### config.mk
export PLATFORM = asap7
export DESIGN_NAME = mem_port_arb
export DESIGN_NICKNAME = d
export VERILOG_FILES = /design/src/rtl/mem_port_arb_pkg.sv /design/src/rtl/mem_port_arb.sv
export SDC_FILE = /design/constraint.sdc
export NUM_CORES = 1
export LEC_CHECK = 0
export BUFFER_PORTS_ARGS = -buffer_cell BUFx2_ASAP7_75t_R
export CORE_MARGIN = 1.5
export CORE_UTILIZATION = 30
export CORNER = WC
export CTS_CLUSTER_DIAMETER = 40
export CTS_CLUSTER_SIZE = 28
export DETAILED_ROUTE_END_ITERATION = 8
export GPL_TIMING_DRIVEN = 0
export PLACE_DENSITY = 0.86
export SLEW_MARGIN = 20
export SYNTH_ARGS = -nofsm -noshare
export SYNTH_HDL_FRONTEND = slang
export SYNTH_SLANG_ARGS = --single-unit
### constraint.sdc
# times in ps, capacitances in fF
create_clock -name clk_i -period 500 [get_ports clk_i]
set_input_delay 100 -clock clk_i [delete_from_list [all_inputs] [get_ports clk_i]]
set_output_delay 100 -clock clk_i [all_outputs]
set_load 1 [all_outputs]
### src/rtl/mem_port_arb_pkg.sv
// mem_port_arb_pkg
// Shared definitions for the instruction-fetch / data memory port arbiter.
//   NOP_WORD           : instruction word presented to fetch when no read data is due
//   STARVE_MAX_DEFAULT : default limit on consecutive data grants while fetch waits
//   owner_state_e      : which requester owns the memory read data returning this cycle
package mem_port_arb_pkg;

   localparam logic [31:0] NOP_WORD           = 32'h0000_0013;
   localparam int          STARVE_MAX_DEFAULT = 4;

   // Owner of the previous cycle's memory access. Data writes return nothing,
   // so they map to ST_IDLE just like a cycle with no grant.
   typedef enum logic [1:0] {
      ST_IDLE = 2'd0,
      ST_IF   = 2'd1,
      ST_DRD  = 2'd2
   } owner_state_e;

endpackage

### src/rtl/mem_port_arb.sv
// mem_port_arb
// Arbitrates a single-ported synchronous memory between an instruction-fetch
// requester and a data (load/store) requester. Data has priority, but a fetch
// that has watched STARVE_MAX data grants in a row wins the next cycle.
//
// Ports
//   clk_i, rst_i        : single clock, synchronous active-high reset
//   if_req_i/if_addr_i  : fetch request and byte address (held until granted)
//   if_gnt_o            : fetch granted this cycle (combinational)
//   if_stall_o          : fetch is requesting but was not granted
//   if_rvalid_o/rdata_o : fetch read data, one cycle after the grant (NOP otherwise)
//   d_req_i .. d_wdata_i: data request, write enable, byte enables, address, write data
//   d_gnt_o             : data granted this cycle (combinational)
//   d_rvalid_o/rdata_o  : data read data, one cycle after a read grant (0 otherwise)
//   mem_*_o             : memory command for the granted requester (all 0 when idle)
//   mem_rdata_i         : memory read data, valid the cycle after mem_en_o
module mem_port_arb
   import mem_port_arb_pkg::*;
#(
   parameter int STARVE_MAX = STARVE_MAX_DEFAULT
) (
   input  logic        clk_i,
   input  logic        rst_i,

   input  logic        if_req_i,
   input  logic [31:0] if_addr_i,
   output logic        if_gnt_o,
   output logic        if_stall_o,
   output logic        if_rvalid_o,
   output logic [31:0] if_rdata_o,

   input  logic        d_req_i,
   input  logic        d_we_i,
   input  logic [3:0]  d_be_i,
   input  logic [31:0] d_addr_i,
   input  logic [31:0] d_wdata_i,
   output logic        d_gnt_o,
   output logic        d_rvalid_o,
   output logic [31:0] d_rdata_o,

   output logic        mem_en_o,
   output logic        mem_we_o,
   output logic [3:0]  mem_be_o,
   output logic [31:0] mem_addr_o,
   output logic [31:0] mem_wdata_o,
   input  logic [31:0] mem_rdata_i
);

   // A zero STARVE_MAX would give a zero-width counter, so keep at least one bit.
   localparam int              CNT_W   = (STARVE_MAX > 0) ? $clog2(STARVE_MAX + 1) : 1;
   localparam logic [CNT_W-1:0] CNT_MAX = CNT_W'(STARVE_MAX);
   localparam logic [31:0]     WORD_MASK = 32'hFFFF_FFFC;

   logic [CNT_W-1:0] starve_cnt_q;
   logic             starve_hit;
   logic             if_gnt;
   logic             d_gnt;
   owner_state_e     state_q;
   owner_state_e     state_d;

   // Grant decision. Data normally wins; once fetch has been passed over
   // STARVE_MAX times in a row it takes the port. Nothing is granted while
   // reset is held so the memory sees no stray accesses.
   always_comb begin
      if_gnt     = 1'b0;
      d_gnt      = 1'b0;
      starve_hit = if_req_i && (starve_cnt_q == CNT_MAX);
      if (!rst_i) begin
         if (d_req_i && !starve_hit) begin
            d_gnt = 1'b1;
         end else if (if_req_i) begin
            if_gnt = 1'b1;
         end
      end
   end

   assign if_gnt_o   = if_gnt;
   assign d_gnt_o    = d_gnt;
   assign if_stall_o = if_req_i && !if_gnt && !rst_i;

   // Memory command mux. Addresses are word aligned by masking the byte
   // offset; fetches always read a full word.
   always_comb begin
      mem_en_o    = 1'b0;
      mem_we_o    = 1'b0;
      mem_be_o    = 4'h0;
      mem_addr_o  = 32'h0;
      mem_wdata_o = 32'h0;
      if (d_gnt) begin
         mem_en_o    = 1'b1;
         mem_we_o    = d_we_i;
         mem_be_o    = d_be_i;
         mem_addr_o  = d_addr_i & WORD_MASK;
         mem_wdata_o = d_wdata_i;
      end else if (if_gnt) begin
         mem_en_o    = 1'b1;
         mem_be_o    = 4'hF;
         mem_addr_o  = if_addr_i & WORD_MASK;
      end
   end

   // Starvation counter: counts data grants that went ahead of a waiting
   // fetch. It restarts whenever fetch is served or stops asking, so only an
   // unbroken run of data grants can force a fetch turn.
   always_ff @(posedge clk_i) begin
      if (rst_i) begin
         starve_cnt_q <= '0;
      end else if (!if_req_i || if_gnt) begin
         starve_cnt_q <= '0;
      end else if (d_gnt && (starve_cnt_q != CNT_MAX)) begin
         starve_cnt_q <= starve_cnt_q + CNT_W'(1);
      end
   end

   // Owner state register: remembers who issued last cycle's read so the
   // returning memory data can be steered to the right requester.
   always_ff @(posedge clk_i) begin
      if (rst_i) begin
         state_q <= ST_IDLE;
      end else begin
         state_q <= state_d;
      end
   end

   // Next owner and response routing. A write grant returns nothing, so it
   // leaves the port idle for response purposes. The rvalids are also gated
   // by reset so a read issued just before reset never surfaces.
   always_comb begin
      state_d     = ST_IDLE;
      if_rvalid_o = 1'b0;
      if_rdata_o  = NOP_WORD;
      d_rvalid_o  = 1'b0;
      d_rdata_o   = 32'h0;

      if (if_gnt) begin
         state_d = ST_IF;
      end else if (d_gnt && !d_we_i) begin
         state_d = ST_DRD;
      end

      if (!rst_i) begin
         case (state_q)
            ST_IF: begin
               if_rvalid_o = 1'b1;
               if_rdata_o  = mem_rdata_i;
            end
            ST_DRD: begin
               d_rvalid_o = 1'b1;
               d_rdata_o  = mem_rdata_i;
            end
            default: begin
               if_rvalid_o = 1'b0;
            end
         endcase
      end
   end

endmodule

==> results.tsv, run 1 <==
stage	metric	value	unit
timing	rsz0062_at_grt	yes	
timing	finalHoldViolations	0	
power_and_ir_drop	peakVddDrop	502	uV
timing	hold_ws	82.8	ps
logic_synthesis	synth-main-ff-cell	DFFHQNx1	
power_and_ir_drop	p_leak	749	nW
die	die_area	125	um^2
min_path	hold_depth	3	
final_layout	regArea	1.46	um^2
timing	tightestPinTransition	66.9	ps
routing	viasPerCell	6.24	
global_routing	grt_pass1_vias	3179	
timing	max_clock_freq	2.04	GHz
logic_synthesis	ys_seq_area_frac	0.0723	
clock_network	insertion_delay	51	ps
logic_synthesis	yosysTopAreaCell	AND2x2	
logic_synthesis	async_flop_share	0	
routing	wl_m4	306	um
routing	m3_length	485	um
timing	slew_headroom	0.791	
logic_synthesis	syn_area	20.2	um^2
critical_path	critical_path_class	reg -> out	
clock_network	cts_buffers	3	
final_layout	nFillCells	375	
flow_run	maxCapViolations	0	
clock_network	hold_buffers	0	
global_routing	globalRouteOverflowTotal	0	
logic_synthesis	syn-instance-count	199	
clock_network	clockBufferDepth	2	
clock_network	clock_sinks	5	
min_path	hold_path.class	in -> reg	
routing	wl_m2	378	um
logic_synthesis	synthTopCellsByCount	AND2x2 (67), AND3x1 (37), AO33x2 (30)	
min_path	min-delay-start	d_we_i	
critical_path	reg2reg_depth	5	
routing	wirelength	1290	um
global_routing	grt_pass1_wl	1770	um
place	portBuffers	269	
logic_synthesis	avgSynthCellArea	0.101	um^2
routing	routedWlPerCell	2.37	um
critical_path	crit_path_end_kind	primary output	
critical_path	crit_start	starve_cnt_q[2]$_SDFFE_PP0P_	
global_routing	grt.total_usage	0.113	
clock_network	cts_tree	done	
final_layout	postLayoutCellArea	43.1	um^2
place	gp_congestion	0.610	
timing	finalSetupViolCount	0	
final_layout	drive_above_1_share	0.876	
die	pin_count	276	
timing	period_minus_slack	490	ps
global_routing	grt_max_degree	11	
logic_synthesis	ys_warn_count	1	
final_layout	area_growth_syn_to_layout	114	%
routing	drt_iter0_markers	98	
critical_path	start_kind	flip-flop	
critical_path	r2r_end	state_q[0]$_SDFF_PP0_	
routing	first_pass_iters	4	
critical_path	r2r_slack	202	ps
routing	drc	0	
clock_network	clkTransAtPathRegs	18	ps
logic_synthesis	synth_top_area_frac	0.291	
place	dp_hpwl	1140	um
critical_path	cp.required	400	ps
routing	postRouteAntennaNets	0	
clock_network	ctsRootBufferMaster	BUFx2	
timing	post-route-period-util	0.980	
critical_path	arrival	390	ps
min_path	worst_hold_path.endpoint	state_q[1]$_SDFF_PP0_	
die	coreArea	63.8	um^2
logic_synthesis	ys_ff_latch	5	
power_and_ir_drop	p_per_area	1520	nW/um^2
die	fp.dieH	11.2	um
logic_synthesis	yosysUniqueCellTypes	20	
final_layout	antenna_cells	0	
die	start_util	0.316	
critical_path	r2r-start	starve_cnt_q[2]$_SDFFE_PP0P_	
timing	skew	1.82	ps
final_layout	multi_input_area	15.8	um^2
clock_network	htree_levels	1	
outcome	outcome	complete, no violations	
die	rows	29	
final_layout	final_nets	622	
place	post_dp_cell_area	41.5	um^2
critical_path	critPathMaxFanout	5	
logic_synthesis	synth_top_cells_by_area	AND2x2 (29%), AO33x2 (22%), AND3x1 (16%), BUFx2 (9.0%), DFFHQNx1 (7.2%)	
die	die_w	11.2	um
logic_synthesis	yosysMostFrequentCell	AND2x2	
routing	vias	3384	
timing	finalMaxSlewViolations	0	
-- how the worst max path moves through the flow --
stage | to | slack [ps] | cells after the start
2_1_floorplan | mem_be_o[0] | 74 | 5
6_report | mem_addr_o[10] | 10 | 4
3_3_place_gp | mem_be_o[2] | 23 | 7
4_1_cts | mem_addr_o[2] | 1 | 4
3_5_place_dp | mem_be_o[2] | 22 | 7
5_1_grt | mem_addr_o[13] | -0.7 | 5
-- flip-flops by register name, indices dropped and copies added, names as in the netlist --
| signal | cells |
|---|---|
| state_q | 2 |
| starve_cnt_q | 3 |
-- kinds of logic (layout without fill, tap and decap cells) --
logic type | Yosys count | count (layout) | share of synthesized area
other | 1 | 2 | 0.00217
and+or+nand+nor | 111 | 112 | 0.484
DFF | 5 | 5 | 0.0723
buffers and inverters | 42 | 324 | 0.158
AOI/OAI and AO/OA | 39 | 40 | 0.276
xor gates and xnor gates | 1 | 1 | 0.00795
-- per-stage QoR --
step           worst slack (ps)  utilization  power [mW]  TNS (ps)  std cells
2_1_floorplan              74.5            -      0.0285         0        200
6_report                   9.78        0.675      0.0656         0        542
5_1_grt                  -0.695        0.675      0.0681     -2.36        542
4_1_cts                    1.45        0.663      0.0650         0        537
3_5_place_dp               22.0        0.650      0.0549         0        527
3_3_place_gp               22.5        0.650      0.0545         0        527
-- power by group --
group          switching (mW)  total, mW  leakage [nW]  internal (mW)
Sequential           0.000128    0.00979          13.1        0.00965
Clock                 0.00358    0.00980          3.77        0.00622
Combinational          0.0171     0.0460           732         0.0282
Total                  0.0208     0.0656           749         0.0440
-- cells in the final DEF (no fill, tap or decap), types with 3 or more instances in the layout --
cell	n
AND2x2	67
AND3x1	37
AO32x1	4
AO33x2	30
BUFx2	297
BUFx3	10
BUFx4f	3
BUFx6f	5
DFFHQNx1	5
INVx1	6
INVx2	3
OR2x2	3
-- metal layers --
layer | global-route usage | share of wire | vias up
M1 | - | - | 1309
M2 | 0.191 | 0.29 | 1558
M3 | 0.196 | 0.38 | 407
M4 | 0.118 | 0.24 | 110
M5 | 0.0567 | 0.089 | 0
M6 | 0 | 0 | 0
M7 | 0 | 0 | -
-- area by class of cell --
class,instances,share of cell area
tie cells,2,0.00203
flip-flops and latches,5,0.0338
multi-input cells,153,0.367
inverters,9,0.0101
well taps,58,0.0392
clock buffers,4,0.00677
plain buffers,33,0.0670
repair buffers,278,0.474
-- critical path: stages (launching register included) --
cell	delay (ps)
DFFHQNx1	98
OR4x2	99
BUFx3	44
AO33x2	63
BUFx2	33
-- repair_timing --
action,in CTS,in global routing
gates resized for setup,4,10
hold endpoints to repair,0,0
setup buffers,5,2
cloned,1,3
pin swaps,2,4
setup endpoints to repair,64,34
No activity file was read; power rests on OpenSTA's default activity.
==> run 2: changes to the inputs <==
--- a/config.mk
+++ b/config.mk
@@ -6,6 +6,7 @@
 export NUM_CORES = 1
 export LEC_CHECK = 0
 export BUFFER_PORTS_ARGS = -buffer_cell BUFx2_ASAP7_75t_R
+export CORE_ASPECT_RATIO = 1.25
 export CORE_MARGIN = 1.5
 export CORE_UTILIZATION = 30
 export CORNER = WC
==> constraint.sdc (replaced) <==
# times in ps, capacitances in fF
create_clock -name clk_i -period 500 [get_ports clk_i]
set_input_delay 0 -clock clk_i [delete_from_list [all_inputs] [get_ports clk_i]]
set_output_delay 0 -clock clk_i [all_outputs]
set_load 1 [all_outputs]
==> run 2 against run 1 <==
Hold slack lost 81 ps. Worst setup slack better by 58 ps. Wire length shrank 5.1%. Sequential power rose by 1%. Largest power group unchanged.
==> results.tsv, run 2 (synthesis gave the netlist of run 1 again) <==
stage	metric	value	unit
die	die_w	10.3	um
clock_network	ctsRootBufferMaster	BUFx2	
routing	wirelength	1220	um
final_layout	final_nets	612	
final_layout	postLayoutCellArea	42.1	um^2
place	post_dp_cell_area	41.7	um^2
min_path	hold_path.class	in -> reg	
routing	first_pass_iters	5	
critical_path	arrival	433	ps
power_and_ir_drop	p_leak	722	nW
final_layout	top_register	starve_cnt_q	
routing	postRouteAntennaNets	0	
clock_network	cts_buffers	3	
die	start_util	0.310	
timing	post-route-period-util	0.865	
final_layout	final_common_cell	BUFx2	
final_layout	area_growth_syn_to_layout	109	%
timing	finalHoldViolations	0	
power_and_ir_drop	peakVddDrop	528	uV
place	portBuffers	269	
routing	routedWlPerCell	2.26	um
final_layout	antenna_cells	0	
die	rows	33	
timing	setup_tns	0	ps
routing	drc	0	
timing	slew_headroom	0.729	
clock_network	htree_levels	1	
clock_network	cts_tree	done	
final_layout	nFillCells	353	
critical_path	cp.required	500	ps
timing	skew	1.67	ps
routing	m3_length	441	um
timing	hold_ws	1.34	ps
critical_path	start_kind	flip-flop	
routing	wl_m4	275	um
routing	wl_m2	361	um
global_routing	grt_pass1_wl	1790	um
routing	drt_iter0_markers	67	
die	coreArea	65.0	um^2
clock_network	clkTransAtPathRegs	19	ps
timing	tightestPinTransition	86.8	ps
final_layout	layout_common_cells	BUFx2 (299), AND2x2 (67), AND3x1 (37)	
place	dp_hpwl	1100	um
outcome	outcome	complete, no violations	
global_routing	grt_pass1_vias	3225	
critical_path	crit_path_end_kind	primary output	
final_layout	reg_top3	starve_cnt_q: 3 flops, state_q: 2 flops	
die	pin_count	276	
global_routing	grt.total_usage	0.111	
timing	period_minus_slack	433	ps
timing	finalSetupViolCount	0	
critical_path	r2r-start	starve_cnt_q[0]$_SDFFE_PP0P_	
routing	vias	3298	
clock_network	clockBufferDepth	2	
place	gp_congestion	0.679	
critical_path	critical_path_class	reg -> out	
die	die_area	126	um^2
global_routing	grt_max_degree	11	
min_path	min-delay-start	d_we_i	
clock_network	insertion_delay	51	ps
routing	viasPerCell	6.11	
global_routing	globalRouteOverflowTotal	0	
flow_run	maxCapViolations	0	
power_and_ir_drop	p_per_area	1540	nW/um^2
power_and_ir_drop	total_power	0.0648	mW
clock_network	clock_sinks	5	
critical_path	critPathMaxFanout	10	
timing	max_clock_freq	2.31	GHz
final_layout	largest_reg_flops	3	
timing	finalMaxSlewViolations	0	
critical_path	crit_start	starve_cnt_q[0]$_SDFFE_PP0P_	
die	fp.dieH	12.2	um
timing	rsz0062_at_grt	no	
final_layout	drive_above_1_share	0.873	
-- run 2: cell count changes in the layout (fill, tap and decap cells not counted) --
cell and change:
INVx1 +1, BUFx3 -6, BUFx2 +2, BUFx4f -3, AO31x2 -1, INVx2 -1
BUFx6f -1, OR4x1 -1
-- run 2: final timing paths --
| path | to | slack (ps) | depth (start not counted) |
|---|---|---|---|
| setup / recovery | mem_be_o[3] | 67 | 6 |
| hold / removal | state_q[1]$_SDFF_PP0_ | 1 | 4 |
| setup reg to reg | state_q[1]$_SDFF_PP0_ | 195 | 4 |
| hold reg to reg | starve_cnt_q[0]$_SDFFE_PP0P_ | 142 | 2 |
-- run 2: final cells by class --
class / count / area (um^2) / share of cell area
well taps: 66 / 1.92 / 0.0457
tie cells: 2 / 0.0875 / 0.00208
repair buffers: 270 / 19.7 / 0.467
plain buffers: 33 / 2.76 / 0.0654
multi-input cells: 151 / 15.5 / 0.368
inverters: 9 / 0.423 / 0.0100
flip-flops and latches: 5 / 1.46 / 0.0346
clock buffers: 4 / 0.292 / 0.00693
-- run 2: what timing repair did --
item / 4_1_cts / 5_1_grt
gates resized for setup: 0 / 0
hold buffers: 1 / 0
endpoints found under the setup margin: 0 / 0
hold endpoints to repair: 1 / 0
setup buffers: 0 / 0
-- run 2: report_power, final --
| group | leakage (nW) | switching (mW) | internal (mW) |
|---|---|---|---|
| Sequential | 13.1 | 0.000235 | 0.00964 |
| Clock | 3.77 | 0.00372 | 0.00622 |
| Combinational | 705 | 0.0167 | 0.0275 |
| Total | 722 | 0.0207 | 0.0434 |
-- run 2: per-stage QoR --
step / cells / setup WS, ps / utilization
after floorplan: 200 / 174 / -
after global routing: 540 / 54.5 / 0.648
after detailed placement: 535 / 125 / 0.643
after global placement: 535 / 129 / 0.643
final: 540 / 67.3 / 0.648
after CTS: 540 / 66.3 / 0.648
-- run 2: critical path, stage by stage, from the launching register on --
cell and delay, ps:
DFFHQNx1 107, INVx2 28, OR4x2 95, BUFx6f 44, AO32x1 48, BUFx3 28
BUFx2 30
-- run 2: metal layers --
metal,track usage,share of wire,vias up
M3,0.182,0.36,408
M7,0,0,-
M4,0.111,0.23,124
M1,-,-,1283
M6,0,0,0
M2,0.194,0.30,1483
M5,0.0714,0.12,0
==> run 3: changes to the inputs <==
--- a/config.mk
+++ b/config.mk
@@ -5,10 +5,11 @@
 export SDC_FILE = /design/constraint.sdc
 export NUM_CORES = 1
 export LEC_CHECK = 0
+export ABC_AREA = 1
 export BUFFER_PORTS_ARGS = -buffer_cell BUFx2_ASAP7_75t_R
 export CORE_ASPECT_RATIO = 1.25
 export CORE_MARGIN = 1.5
-export CORE_UTILIZATION = 30
+export CORE_UTILIZATION = 35
 export CORNER = WC
 export CTS_CLUSTER_DIAMETER = 40
 export CTS_CLUSTER_SIZE = 28
==> run 3 against run 2 <==
Worst setup slack improved by 1.8 ps. Clock power decreased by 0.5%. Fmax increased by 0.41%. Largest power group unchanged. Cell count increased by 12%. Largest cell class is now multi-input gates. Critical endpoint is now mem_addr_o[19].
==> results.tsv, run 3 <==
stage	metric	value	unit
logic_synthesis	syn_area	27.8	um^2
clock_network	cts_buffers	3	
final_layout	utilization	0.648	
timing	finalMaxSlewViolations	0	
die	pin_count	276	
critical_path	critPathSlowestCell	DFFHQNx1	
routing	wirelength	1310	um
timing	tightestPinTransition	121	ps
min_path	hold_path.class	in -> reg	
power_and_ir_drop	p_per_area	1480	nW/um^2
routing	drc	0	
routing	highest_layer	M5	
clock_network	clockBufferDepth	2	
routing	wl_m2	422	um
logic_synthesis	yosysUniqueCellTypes	20	
critical_path	start_kind	flip-flop	
power_and_ir_drop	total_power	0.0742	mW
final_layout	layoutNonFillerInstCount	607	
clock_network	clock_sinks	5	
global_routing	grt_pass1_vias	3606	
timing	post-route-period-util	0.862	
logic_synthesis	ys_ff_latch	5	
final_layout	reg_top3	starve_cnt_q: 3 flops, state_q: 2 flops	
critical_path	cp.required	500	ps
routing	m3_length	518	um
routing	first_pass_iters	4	
final_layout	top_register	starve_cnt_q	
clock_network	insertion_delay	52	ps
die	fp.dieH	13.0	um
routing	viasPerCell	5.72	
power_and_ir_drop	combinationalPowerShare	0.733	
logic_synthesis	synth_top_area_frac	0.352	
critical_path	crit_path_cell_trace	NAND2x1 -> NOR2x1 -> AOI21x1 -> BUFx6f -> BUFx12f -> NAND3x1 -> NAND2x1 -> BUFx2	
global_routing	globalRouteOverflowTotal	0	
die	rows	36	
power_and_ir_drop	power_frac_clock	0.133	
critical_path	critPathMaxFanout	10	
routing	drt_iter0_markers	54	
critical_path	critical_path_class	reg -> out	
outcome	outcome	complete, no violations	
logic_synthesis	synth-main-ff-cell	DFFHQNx1	
clock_network	htree_levels	1	
final_layout	area_growth_syn_to_layout	79.8	%
clock_network	cts_tree	done	
place	gp_congestion	0.606	
power_and_ir_drop	power.switching	0.0298	mW
logic_synthesis	ys_warn_count	1	
routing	postRouteAntennaNets	0	
final_layout	antenna_cells	0	
critical_path	crit_top_cell	NAND2x1	
routing	vias	3475	
final_layout	final_nets	673	
power_and_ir_drop	internal_power	0.0437	mW
timing	slew_headroom	0.620	
clock_network	ctsRootBufferMaster	BUFx2	
global_routing	grt.total_usage	0.107	
routing	wl_m4	256	um
power_and_ir_drop	p_leak	728	nW
timing	period_minus_slack	431	ps
timing	skew	2.58	ps
logic_synthesis	synthTopCellsByCount	AND2x2 (64), NAND3x1 (61), AND3x1 (38)	
logic_synthesis	async_flop_share	0	
clock_network	clkTransAtPathRegs	18	ps
timing	setup_tns	0	ps
global_routing	grt_pass1_wl	1950	um
critical_path	arrival	431	ps
final_layout	final_common_cell	BUFx2	
logic_synthesis	syn-instance-count	259	
die	die_w	11.0	um
power_and_ir_drop	seqPwrFrac	0.134	
final_layout	largest_reg_flops	3	
logic_synthesis	avgSynthCellArea	0.107	um^2
power_and_ir_drop	power_switching_share	0.401	
die	start_util	0.360	
routing	routedWlPerCell	2.16	um
global_routing	grt_max_degree	11	
die	coreArea	77.2	um^2
critical_path	crit_path_end_kind	primary output	
place	dp_hpwl	1210	um
logic_synthesis	synth_top_cells_by_area	NAND3x1 (35%), AND2x2 (20%), AND3x1 (12%), NAND2x1 (10%), BUFx2 (6.0%)	
die	die_area	142	um^2
place	portBuffers	269	
critical_path	slowest_delay	98	ps
timing	finalSetupViolCount	0	
logic_synthesis	ys_seq_area_frac	0.0524	
timing	max_clock_freq	2.32	GHz
timing	rsz0062_at_grt	no	
clock_network	ctsResizeCount	0	
final_layout	nFillCells	427	
flow_run	maxCapViolations	0	
power_and_ir_drop	peakVddDrop	753	uV
logic_synthesis	yosysMostFrequentCell	AND2x2	
place	dp.cells	601	
final_layout	drive_above_1_share	0.692	
timing	finalHoldViolations	0	
final_layout	layout_common_cells	BUFx2 (298), AND2x2 (64), NAND3x1 (61)	
logic_synthesis	yosysTopAreaCell	NAND3x1	
## run 3: cell types whose count changed after synthesis, sizes merged, moves of 3 or more
cell | before | now
NAND2 | 0 | 33
AO33 | 30 | 0
NOR2 | 0 | 4
NAND3 | 0 | 61
AO32 | 4 | 0
OR2 | 3 | 0
AND2 | 67 | 64
OAI21 | 0 | 5
INV | 9 | 14
BUF | 33 | 28
## run 3: power by group through the flow
stage               Combinational [mW]  Sequential (mW)  Clock, mW
floorplan                       0.0253           0.0101          0
global placement                0.0537           0.0102          0
detailed placement              0.0543           0.0102          0
CTS                             0.0547          0.00993     0.0100
global route                    0.0570          0.00992     0.0105
finish                          0.0543          0.00993    0.00989
## run 3: kinds of logic (layout without fill, tap and decap cells)
| logic type | after synthesis | count (layout) | synth area share |
|---|---|---|---|
| other | 1 | 2 | 0.00157 |
| DFF | 5 | 5 | 0.0524 |
| and+or+nand+nor | 203 | 203 | 0.804 |
| AOI/OAI and AO/OA | 7 | 7 | 0.0283 |
| xor gates and xnor gates | 1 | 1 | 0.00577 |
| buffers and inverters | 42 | 317 | 0.107 |
## run 3: per-layer routing
metal | global-route usage | vias up
M2 | 0.194 | 1637
M7 | 0 | -
M5 | 0.0522 | 0
M4 | 0.0921 | 94
M3 | 0.193 | 349
M1 | - | 1395
M6 | 0 | 0
## run 3: per-stage QoR
stage,hold slack (ps),setup WS [ps],area [um^2]
after floorplan,-4.65,179,27.8
after CTS,11.9,65.7,50.0
after global placement,25.4,129,49.6
after global routing,13.7,49.2,50.0
final,13.6,69.1,50.0
after detailed placement,25.1,126,49.6
## run 3: what timing repair did
action | 4_1_cts | 5_1_grt
setup buffers | 0 | 0
endpoints found under the hold margin | 1 | 0
hold buffers | 2 | 0
## run 3: layout make-up
type,instances,area (um^2),share of cell area
Buffer,28,2.38,0.0475
Inverter,14,0.612,0.0122
Clock buffer,4,0.292,0.00583
Tap cell,72,2.10,0.0420
Multi-Input combinational cell,211,23.3,0.466
Timing Repair Buffer,271,19.8,0.395
Tie cell,2,0.0875,0.00175
Sequential cell,5,1.46,0.0292
## run 3: worst max-delay path, delay by kind of cell (launching register included)
kind                   cells  cell delay (ps)
DFF                        1               98
buffers and inverters      3              126
and+or+nand+nor            4              102
AOI/OAI and AO/OA          1               48
## run 3: worst paths after layout
kind / end / cells past startpoint / start / slack [ps]
worst max-delay path: mem_addr_o[19] / 8 / starve_cnt_q[1]$_SDFFE_PP0P_ / 69
worst min-delay path: state_q[1]$_SDFF_PP0_ / 4 / d_we_i / 14
worst min register to register: starve_cnt_q[0]$_SDFFE_PP0P_ / 2 / starve_cnt_q[0]$_SDFFE_PP0P_ / 136
worst max register to register: starve_cnt_q[2]$_SDFFE_PP0P_ / 5 / starve_cnt_q[1]$_SDFFE_PP0P_ / 155
